File: src/rtl/seg_display_scheduler.sv
// seg_display_scheduler: scan timing and round-robin display arbitration for a
// 4-digit multiplexed seven-segment display shared by two requesters.
// The prescaler drives the digit scan. Ownership changes only on frame
// boundaries, and each owner keeps the display for a minimum number of frames.
// The shadow register freezes the owner's value for a whole frame.
module seg_display_scheduler #(
    parameter int DIV_W       = 15,
    parameter int HOLD_FRAMES = 4
) (
    input  logic        clk,
    input  logic        clr,
    input  logic        req_a,
    input  logic [15:0] val_a,
    input  logic        req_b,
    input  logic [15:0] val_b,
    input  logic        lz_en,
    output logic        gnt_a,
    output logic        gnt_b,
    output logic [3:0]  digit,
    output logic [3:0]  anode_sig,
    output logic        frame_tick
);

    // hold_cnt only needs to reach HOLD_FRAMES-1; keep at least one bit
    localparam int HOLD_W = (HOLD_FRAMES > 1) ? $clog2(HOLD_FRAMES) : 1;
    localparam logic [HOLD_W-1:0] HOLD_MAX = HOLD_W'(HOLD_FRAMES - 1);

    typedef enum logic [1:0] {
        IDLE  = 2'd0,
        OWN_A = 2'd1,
        OWN_B = 2'd2
    } state_t;

    logic [DIV_W-1:0]  presc_q, presc_d;
    logic [1:0]        idx_q, idx_d;
    state_t            state_q, state_d;
    logic [HOLD_W-1:0] hold_q, hold_d;
    logic              last_q, last_d;      // 1: B was granted most recently
    logic [15:0]       shadow_q, shadow_d;
    logic              gnt_a_q, gnt_a_d;
    logic              gnt_b_q, gnt_b_d;
    logic [3:0]        anode_q, anode_d;
    logic [3:0]        digit_q, digit_d;
    logic              frame_tick_q, frame_tick_d;

    logic       tick;
    logic       boundary;
    logic [3:0] hi_zero;                    // nibbles i..3 of the next shadow are all zero

    assign tick     = &presc_q;
    assign boundary = tick && (idx_q == 2'd3);

    // Digit 0 is never blanked, so a value of zero still shows a single "0"
    for (genvar gi = 0; gi < 4; gi++) begin : g_hi_zero
        if (gi == 0) begin : g_d0
            assign hi_zero[gi] = 1'b0;
        end else begin : g_dn
            assign hi_zero[gi] = ~|shadow_d[15:4*gi];
        end
    end

    // Scan timing, ownership arbitration and shadow capture at frame boundaries
    always_comb begin
        presc_d      = presc_q + 1'b1;
        idx_d        = idx_q;
        state_d      = state_q;
        hold_d       = hold_q;
        last_d       = last_q;
        shadow_d     = shadow_q;
        frame_tick_d = boundary;

        if (tick) begin
            idx_d = idx_q + 2'd1;
        end

        if (boundary) begin
            case (state_q)
                IDLE: begin
                    hold_d = '0;
                    if (req_a && req_b) begin
                        state_d = last_q ? OWN_A : OWN_B;
                    end else if (req_a) begin
                        state_d = OWN_A;
                    end else if (req_b) begin
                        state_d = OWN_B;
                    end
                end
                OWN_A: begin
                    if (hold_q < HOLD_MAX) begin
                        hold_d = hold_q + 1'b1;
                    end else if (req_b) begin
                        state_d = OWN_B;
                        hold_d  = '0;
                    end else if (!req_a) begin
                        state_d = IDLE;
                        hold_d  = '0;
                    end
                end
                OWN_B: begin
                    if (hold_q < HOLD_MAX) begin
                        hold_d = hold_q + 1'b1;
                    end else if (req_a) begin
                        state_d = OWN_A;
                        hold_d  = '0;
                    end else if (!req_b) begin
                        state_d = IDLE;
                        hold_d  = '0;
                    end
                end
                default: begin
                    state_d = IDLE;
                    hold_d  = '0;
                end
            endcase

            // A grant is any entry into an owner state from a different state
            if ((state_d != state_q) && (state_d != IDLE)) begin
                last_d = (state_d == OWN_B);
            end

            // Capture the value of the owner being entered or retained
            if (state_d == OWN_A) begin
                shadow_d = val_a;
            end else if (state_d == OWN_B) begin
                shadow_d = val_b;
            end
        end

        gnt_a_d = (state_d == OWN_A);
        gnt_b_d = (state_d == OWN_B);
    end

    // Anode and digit for the digit being scanned next, updated on each tick
    always_comb begin
        anode_d = anode_q;
        digit_d = digit_q;
        if (tick) begin
            if (state_d == IDLE) begin
                anode_d = 4'b1111;
                digit_d = 4'h0;
            end else begin
                digit_d = shadow_d[{idx_d, 2'b00} +: 4];
                if (lz_en && hi_zero[idx_d]) begin
                    anode_d = 4'b1111;
                end else begin
                    anode_d = ~(4'b0001 << idx_d);
                end
            end
        end
    end

    // All state and outputs; clr low forces reset values at once
    always_ff @(posedge clk or negedge clr) begin
        if (!clr) begin
            presc_q      <= '0;
            idx_q        <= 2'd0;
            state_q      <= IDLE;
            hold_q       <= '0;
            last_q       <= 1'b1;
            shadow_q     <= 16'h0000;
            gnt_a_q      <= 1'b0;
            gnt_b_q      <= 1'b0;
            anode_q      <= 4'b1111;
            digit_q      <= 4'h0;
            frame_tick_q <= 1'b0;
        end else begin
            presc_q      <= presc_d;
            idx_q        <= idx_d;
            state_q      <= state_d;
            hold_q       <= hold_d;
            last_q       <= last_d;
            shadow_q     <= shadow_d;
            gnt_a_q      <= gnt_a_d;
            gnt_b_q      <= gnt_b_d;
            anode_q      <= anode_d;
            digit_q      <= digit_d;
            frame_tick_q <= frame_tick_d;
        end
    end

    assign gnt_a      = gnt_a_q;
    assign gnt_b      = gnt_b_q;
    assign anode_sig  = anode_q;
    assign digit      = digit_q;
    assign frame_tick = frame_tick_q;

endmodule
File: config.mk
export PLATFORM = asap7
export DESIGN_NAME = seg_display_scheduler
export DESIGN_NICKNAME = d
export VERILOG_FILES = /design/src/rtl/seg_display_scheduler.sv
export SDC_FILE = /design/constraint.sdc
export NUM_CORES = 1
export LEC_CHECK = 0
export BUFFER_PORTS_ARGS = -buffer_cell BUFx4_ASAP7_75t_R
export CAP_MARGIN = 20
export CORE_MARGIN = 0.75
export CORE_UTILIZATION = 51
export CORNER = WC
export CTS_CLUSTER_DIAMETER = 5
export DETAILED_ROUTE_END_ITERATION = 7
export GPL_TIMING_DRIVEN = 0
export PLACE_DENSITY = 0.83
export SLEW_MARGIN = 10
export SYNTH_ARGS = -nofsm -noshare
export SYNTH_HDL_FRONTEND = slang
export SYNTH_SLANG_ARGS = --single-unit
File: constraint.sdc
# times in ps, capacitances in fF
create_clock -name clk -period 800 [get_ports clk]
set_clock_uncertainty 5 [all_clocks]
set_input_delay 80 -clock clk [delete_from_list [all_inputs] [get_ports clk]]
set_output_delay 80 -clock clk [all_outputs]
set_load 5 [all_outputs]
==> flow_metrics.env, run 1 <==
export IMPL_m2_length_um=236
export IMPL_seq_area_frac_synth_pct=47.3
export IMPL_ys_flop_type="DFFASRHQNx1"
export IMPL_fin_setup_tns_ps=0
export IMPL_rrSetupSlack_ps=74
export IMPL_die_y_um=10.3
export IMPL_power_leakage_nw=558
export IMPL_nets=410
export IMPL_diodes=0
export IMPL_clkTransAtPathRegs_ps=70
export IMPL_p_per_area_nw_per_um2=1540
export IMPL_firstDrtPassIters=4
export IMPL_grt_use_total_pct=8.29
export IMPL_grt_start_max_net_pins=50
export IMPL_reg2reg_depth=10
export IMPL_cp_start_kind="flip-flop"
export IMPL_yosysWarnings=1
export IMPL_most_common_layout_cells="INVx1, DFFASRHQNx1, TIEHIx1"
export IMPL_area_growth_pct=24.5
export IMPL_insertion_delay_ps=86
export IMPL_r2r_start="presc_q[0]$_DFF_PN0_"
export IMPL_hold_viol_final=0
export IMPL_initial_utilization_pct=51.9
export IMPL_wirelength_um=687
export IMPL_fin_crit_ps=726
export IMPL_routed_via_density=6.32
export IMPL_post_cts_resized=0
export IMPL_num_vias=2769
export IMPL_dr_wl_m3_um=359
export IMPL_setup_viol=0
export IMPL_power_frac_comb_pct=10.6
export IMPL_ioPinCount=48
export IMPL_num_rows=32
export IMPL_drv_slew=0
export IMPL_grt_pass1_wl_um=1160
export IMPL_drc_errors=0
export IMPL_clock_sinks=49
export IMPL_outcome="completed"
export IMPL_finalCritPeriodShare_pct=90.8
export IMPL_cts_inserted_buffers=5
export IMPL_cp_data_required_time_ps=854
export IMPL_crit_type="reg -> reg"
export IMPL_final_cells=438
export IMPL_worst_path_max_fanout=10
export IMPL_synth_cell_types=38
export IMPL_cap_viol_max_count=0
export IMPL_crit_end="anode_sig[1]$_DFFE_PN1P_"
export IMPL_worstPathArrival_ps=781
export IMPL_clockRootBuffer="BUFx2"
export IMPL_first_iter_violations=63
export IMPL_core_um2=75.6
export IMPL_max_slew_margin_pct=44.2
export IMPL_h_tree_depth=2
export IMPL_p_sw_share_pct=28.5
export IMPL_wl_per_cell_um=1.57
export IMPL_drive_gt1_share_pct=34.8
export IMPL_cts_tree="built"
export IMPL_grt_pass1_vias=2745
export IMPL_final_util_pct=64.7
export IMPL_end_kind="flip-flop"
export IMPL_fin_area_um2=48.9
export IMPL_globalplace_congestion=0.564
export IMPL_clock_fmax_ghz=1.38
export IMPL_synth_cells=271
export IMPL_hold_class="in -> async"
export IMPL_holdBufCountCts=0
export IMPL_overflow=0
export IMPL_r2r_end="anode_sig[1]$_DFFE_PN1P_"
export IMPL_top_layer="M5"
export IMPL_final_common_cell="INVx1"
export IMPL_ys_ff_latch=49
export IMPL_clk_path_buf_depth=2
export IMPL_seqPwrFrac_pct=47.3
export IMPL_p_total_mw=0.0753
export IMPL_syn_area_per_cell_um2=0.145
export IMPL_cts_setup_buffers=0
export IMPL_multi_input_area_um2=17.0
export IMPL_place_area_um2=48.0
export IMPL_synthArstFlopShare_pct=100
export IMPL_die_w_um=10.3
export IMPL_ant_nets=0
export IMPL_tightest_slew_ps=179
export IMPL_num_fill_cells=407
export IMPL_route_m4_wl_um=58
export IMPL_rsz0062_at_grt="no"
export IMPL_netlist_area_um2=39.2
export IMPL_startpoint="presc_q[0]$_DFF_PN0_"
export IMPL_regArea_um2=18.6
export IMPL_peakVddDrop_uv=577
export IMPL_p_int_mw=0.0532
export IMPL_p_switching_mw=0.0215
export IMPL_placed_cells=430
export IMPL_clockPowerShare_pct=42.1
export IMPL_port_buffers=47
export IMPL_dp_final_hpwl_um=555
export IMPL_die_area_um2=106
critical path, cell delays in order (launching register included):
cell         delay [ps]
DFFASRHQNx1         131
OR5x1                98
OR5x1               107
OR2x2                64
BUFx6f               39
AO21x2               49
BUFx6f               38
AOI22x1              31
AND4x1               59
OA211x2              43
OA21x2               31
cells by family (layout without fill, tap and decap cells):
logic type      after synthesis  count (layout)  synth area share, %
other cells                   1              49                0.111
simple gates                 65              65                 15.5
xor+xnor                     14              14                 5.76
compound gates               71              71                 22.1
flops                        49              49                 47.3
buf+inv                      71             126                 9.21
state kept, by name, indices dropped and copies added, names as in the netlist:
register / flops
digit: 4
presc_q: 15
frame_tick: 1
gnt_b: 1
idx_q: 2
gnt_a: 1
state_q: 2
hold_q: 2
last_q: 1
anode_sig: 4
shadow_q: 16
power groups by stage:
stage	registers, mW	logic [mW]	clock network, mW
floorplan	0.0369	0.00286	0
global placement	0.0369	0.00784	0
detailed placement	0.0369	0.00791	0
CTS	0.0356	0.00791	0.0316
global route	0.0356	0.00853	0.0333
finish	0.0356	0.00796	0.0317
cells in the mapped netlist, types with 2 or more instances:
library cell | instances | area [um2]
AND2x2 | 10 | 0.875
OR3x1 | 18 | 1.57
NOR2x1 | 3 | 0.262
AO21x1 | 12 | 1.05
AND3x1 | 5 | 0.437
OA211x2 | 8 | 0.933
DFFASRHQNx1 | 49 | 18.6
INVx1 | 57 | 2.49
NAND2x1 | 6 | 0.525
INVx2 | 5 | 0.292
OA21x2 | 11 | 1.12
AOI22x1 | 4 | 0.583
OR4x1 | 5 | 0.510
BUFx6f | 2 | 0.292
AO22x2 | 5 | 0.729
AO221x1 | 3 | 0.437
OR2x2 | 8 | 0.700
AND4x1 | 4 | 0.408
OAI21x1 | 4 | 0.467
XOR2x2 | 12 | 1.92
OA33x2 | 3 | 0.437
AO22x1 | 13 | 1.71
AOI211x1 | 2 | 0.350
AO32x1 | 2 | 0.233
OR5x1 | 3 | 0.350
BUFx2 | 5 | 0.365
area by class of cell:
class	instances	share of cell area, %
Tap cell	64	3.82
Buffer	8	1.52
Sequential cell	49	38.0
Tie cell	49	4.39
Inverter	63	5.88
Clock inverter	1	0.179
Multi-Input combinational cell	150	34.8
Clock buffer	7	1.58
Timing Repair Buffer	47	9.82
how the worst min path moves through the flow:
stage | startpoint | endpoint | cells after the start
after floorplan | clr | anode_sig[0]$_DFFE_PN1P_ | 0
after global placement | presc_q[0]$_DFF_PN0_ | presc_q[0]$_DFF_PN0_ | 0
after detailed placement | presc_q[0]$_DFF_PN0_ | presc_q[0]$_DFF_PN0_ | 0
after CTS | clr | presc_q[12]$_DFF_PN0_ | 1
after global routing | clr | presc_q[12]$_DFF_PN0_ | 1
final | clr | presc_q[12]$_DFF_PN0_ | 1
per-stage QoR:
stage                     worst slack [ps]  hold slack, ps
after floorplan                        127            32.2
after global routing                  60.2            10.5
final                                 73.6            11.1
after CTS                             79.1            14.1
after global placement                96.4            87.1
after detailed placement              92.6            87.3
routing by layer:
metal  vias up  track usage (%)
M1        1074                -
M2        1487             17.4
M3         172             17.8
M4          36             1.87
M5           0             3.20
M6           0                0
M7           -                0
Power figures use the tool's default switching activity.
==> run 2, diff against run 1 <==
- BUFFER_PORTS_ARGS: -buffer_cell BUFx4_ASAP7_75t_R -> default
- DONT_BUFFER_PORTS: default -> 1
- PLACE_DENSITY: 0.83 -> 0.78
==> flow_metrics.env, run 2 (synthesis gave the netlist of run 1 again) <==
export IMPL_outcome="completed"
export IMPL_clock_sinks=49
export IMPL_clk_path_buf_depth=2
export IMPL_die_w_um=10.3
export IMPL_die_area_um2=106
export IMPL_rrSetupSlack_ps=80
export IMPL_wl_per_cell_um=1.62
export IMPL_final_cells=392
export IMPL_cts_inserted_buffers=5
export IMPL_r2r_end="anode_sig[1]$_DFFE_PN1P_"
export IMPL_fin_setup_tns_ps=0
export IMPL_worst_path_buf_inv=2
export IMPL_startpoint="presc_q[0]$_DFF_PN0_"
export IMPL_most_common_layout_cells="INVx1, DFFASRHQNx1, TIEHIx1"
export IMPL_ant_nets=0
export IMPL_p_total_mw=0.0651
export IMPL_regMostFlops="shadow_q"
export IMPL_drc_errors=0
export IMPL_insertion_delay_ps=82
export IMPL_worstPathArrival_ps=772
export IMPL_cp_data_required_time_ps=851
export IMPL_path_cells="OR5x1 > OR5x1 > OR2x2 > BUFx6f > AO21x2 > BUFx6f > AOI22x1 > AND4x1 > OA211x2 > OA21x2"
export IMPL_finalCritPeriodShare_pct=90.0
export IMPL_drv_slew=0
export IMPL_clockRootBuffer="BUFx2"
export IMPL_setup_viol=0
export IMPL_rsz0062_at_grt="no"
export IMPL_globalplace_congestion=0.578
export IMPL_max_stage_delay_ps=127
export IMPL_largest_reg_flops=16
export IMPL_holdBufCountCts=2
export IMPL_reg2reg_depth=10
export IMPL_top_regs="shadow_q x16, presc_q x15"
export IMPL_final_common_cell="INVx1"
export IMPL_cts_tree="built"
export IMPL_r2r_start="presc_q[0]$_DFF_PN0_"
export IMPL_tightest_slew_ps=158
export IMPL_overflow=0
export IMPL_end_kind="flip-flop"
export IMPL_die_y_um=10.3
export IMPL_first_iter_violations=46
export IMPL_cp_start_kind="flip-flop"
export IMPL_wirelength_um=634
export IMPL_crit_end="anode_sig[1]$_DFFE_PN1P_"
export IMPL_grt_pass1_vias=2449
export IMPL_grt_start_max_net_pins=50
export IMPL_h_tree_depth=2
export IMPL_grt_use_total_pct=7.49
export IMPL_nets=365
export IMPL_clkTransAtPathRegs_ps=59
export IMPL_p_per_area_nw_per_um2=1480
export IMPL_dp_final_hpwl_um=491
export IMPL_firstDrtPassIters=4
export IMPL_port_buffers=0
export IMPL_worstSetupPathDepth=10
export IMPL_cpLargestDelayFamily="simple AND/OR/NAND/NOR gates"
export IMPL_diodes=0
export IMPL_max_slew_margin_pct=50.5
export IMPL_hold_class="in -> async"
export IMPL_drive_gt1_share_pct=25.6
export IMPL_cap_viol_max_count=0
export IMPL_grt_pass1_wl_um=1050
export IMPL_fin_crit_ps=720
export IMPL_placed_cells=383
export IMPL_clock_fmax_ghz=1.39
export IMPL_worst_path_max_fanout=10
export IMPL_num_rows=32
export IMPL_num_fill_cells=388
export IMPL_peakVddDrop_uv=533
export IMPL_hold_viol_final=0
export IMPL_cp_slowest_cell="DFFASRHQNx1"
export IMPL_area_growth_pct=12.3
export IMPL_initial_utilization_pct=51.9
export IMPL_crit_type="reg -> reg"
export IMPL_cts_setup_buffers=0
export IMPL_num_vias=2546
export IMPL_routed_via_density=6.49
export IMPL_core_um2=75.6
export IMPL_ioPinCount=48
export IMPL_power_leakage_nw=457
[run 2: cell types whose count changed in the layout (fill, tap and decap cells not counted)]
cell / previous run / this run
BUFx10: 2 / 0
INVx4: 2 / 1
BUFx8: 0 / 2
BUFx2: 10 / 12
BUFx4: 47 / 0
[run 2: where the power goes]
part           switching, mW  internal [mW]
sequential                 0         0.0355
combinational        0.00303        0.00100
clock                 0.0159        0.00926
[run 2: metal layers]
layer	part of all wire [%]	global-route usage (%)	routed length, um
M2	38	16.7	242
M3	48	14.8	306
M4	7.4	1.69	47
M5	5.8	3.59	37
M6	0	0	0
M7	0	0	0
[run 2: worst min-delay path by stage]
stage / startpoint / to / slack [ps] / depth (start not counted)
after floorplan: clr / anode_sig[0]$_DFFE_PN1P_ / 32 / 0
after global placement: clr / last_q$_DFFE_PN1P_ / 37 / 0
after detailed placement: clr / last_q$_DFFE_PN1P_ / 37 / 0
after CTS: clr / shadow_q[2]$_DFF_PN0_ / 16 / 2
after global routing: clr / hold_q[0]$_DFFE_PN0P_ / 10 / 2
final: clr / hold_q[0]$_DFFE_PN0P_ / 10 / 2
[run 2: area by class of cell]
| type | instances | area (um2) | share of cell area, % |
|---|---|---|---|
| multi-input combinational | 150 | 17.0 | 38.6 |
| timing repair buffer | 2 | 0.248 | 0.562 |
| buffer | 8 | 0.744 | 1.69 |
| tie | 49 | 2.14 | 4.86 |
| sequential | 49 | 18.6 | 42.1 |
| tap | 64 | 1.87 | 4.23 |
| clock buffer | 7 | 0.612 | 1.39 |
| inverter | 63 | 2.87 | 6.52 |
[run 2: worst reg2reg max path, stage delays in order, from the launching register on]
cell         delay [ps]
DFFASRHQNx1         127
OR5x1                98
OR5x1               108
OR2x2                64
BUFx6f               40
AO21x2               49
BUFx6f               39
AOI22x1              30
AND4x1               59
OA211x2              45
OA21x2               31
[run 2: per-stage QoR]
stage	hold slack, ps	utilization (%)	worst slack (ps)	area, um2
after detailed placement	37.1	57.2	92.5	43.2
after global placement	37.5	57.2	95.9	43.2
final	9.72	58.3	79.6	44.1
after CTS	15.6	58.3	82.9	44.1
after floorplan	32.2	-	127	41.3
after global routing	10.1	58.3	63.9	44.1
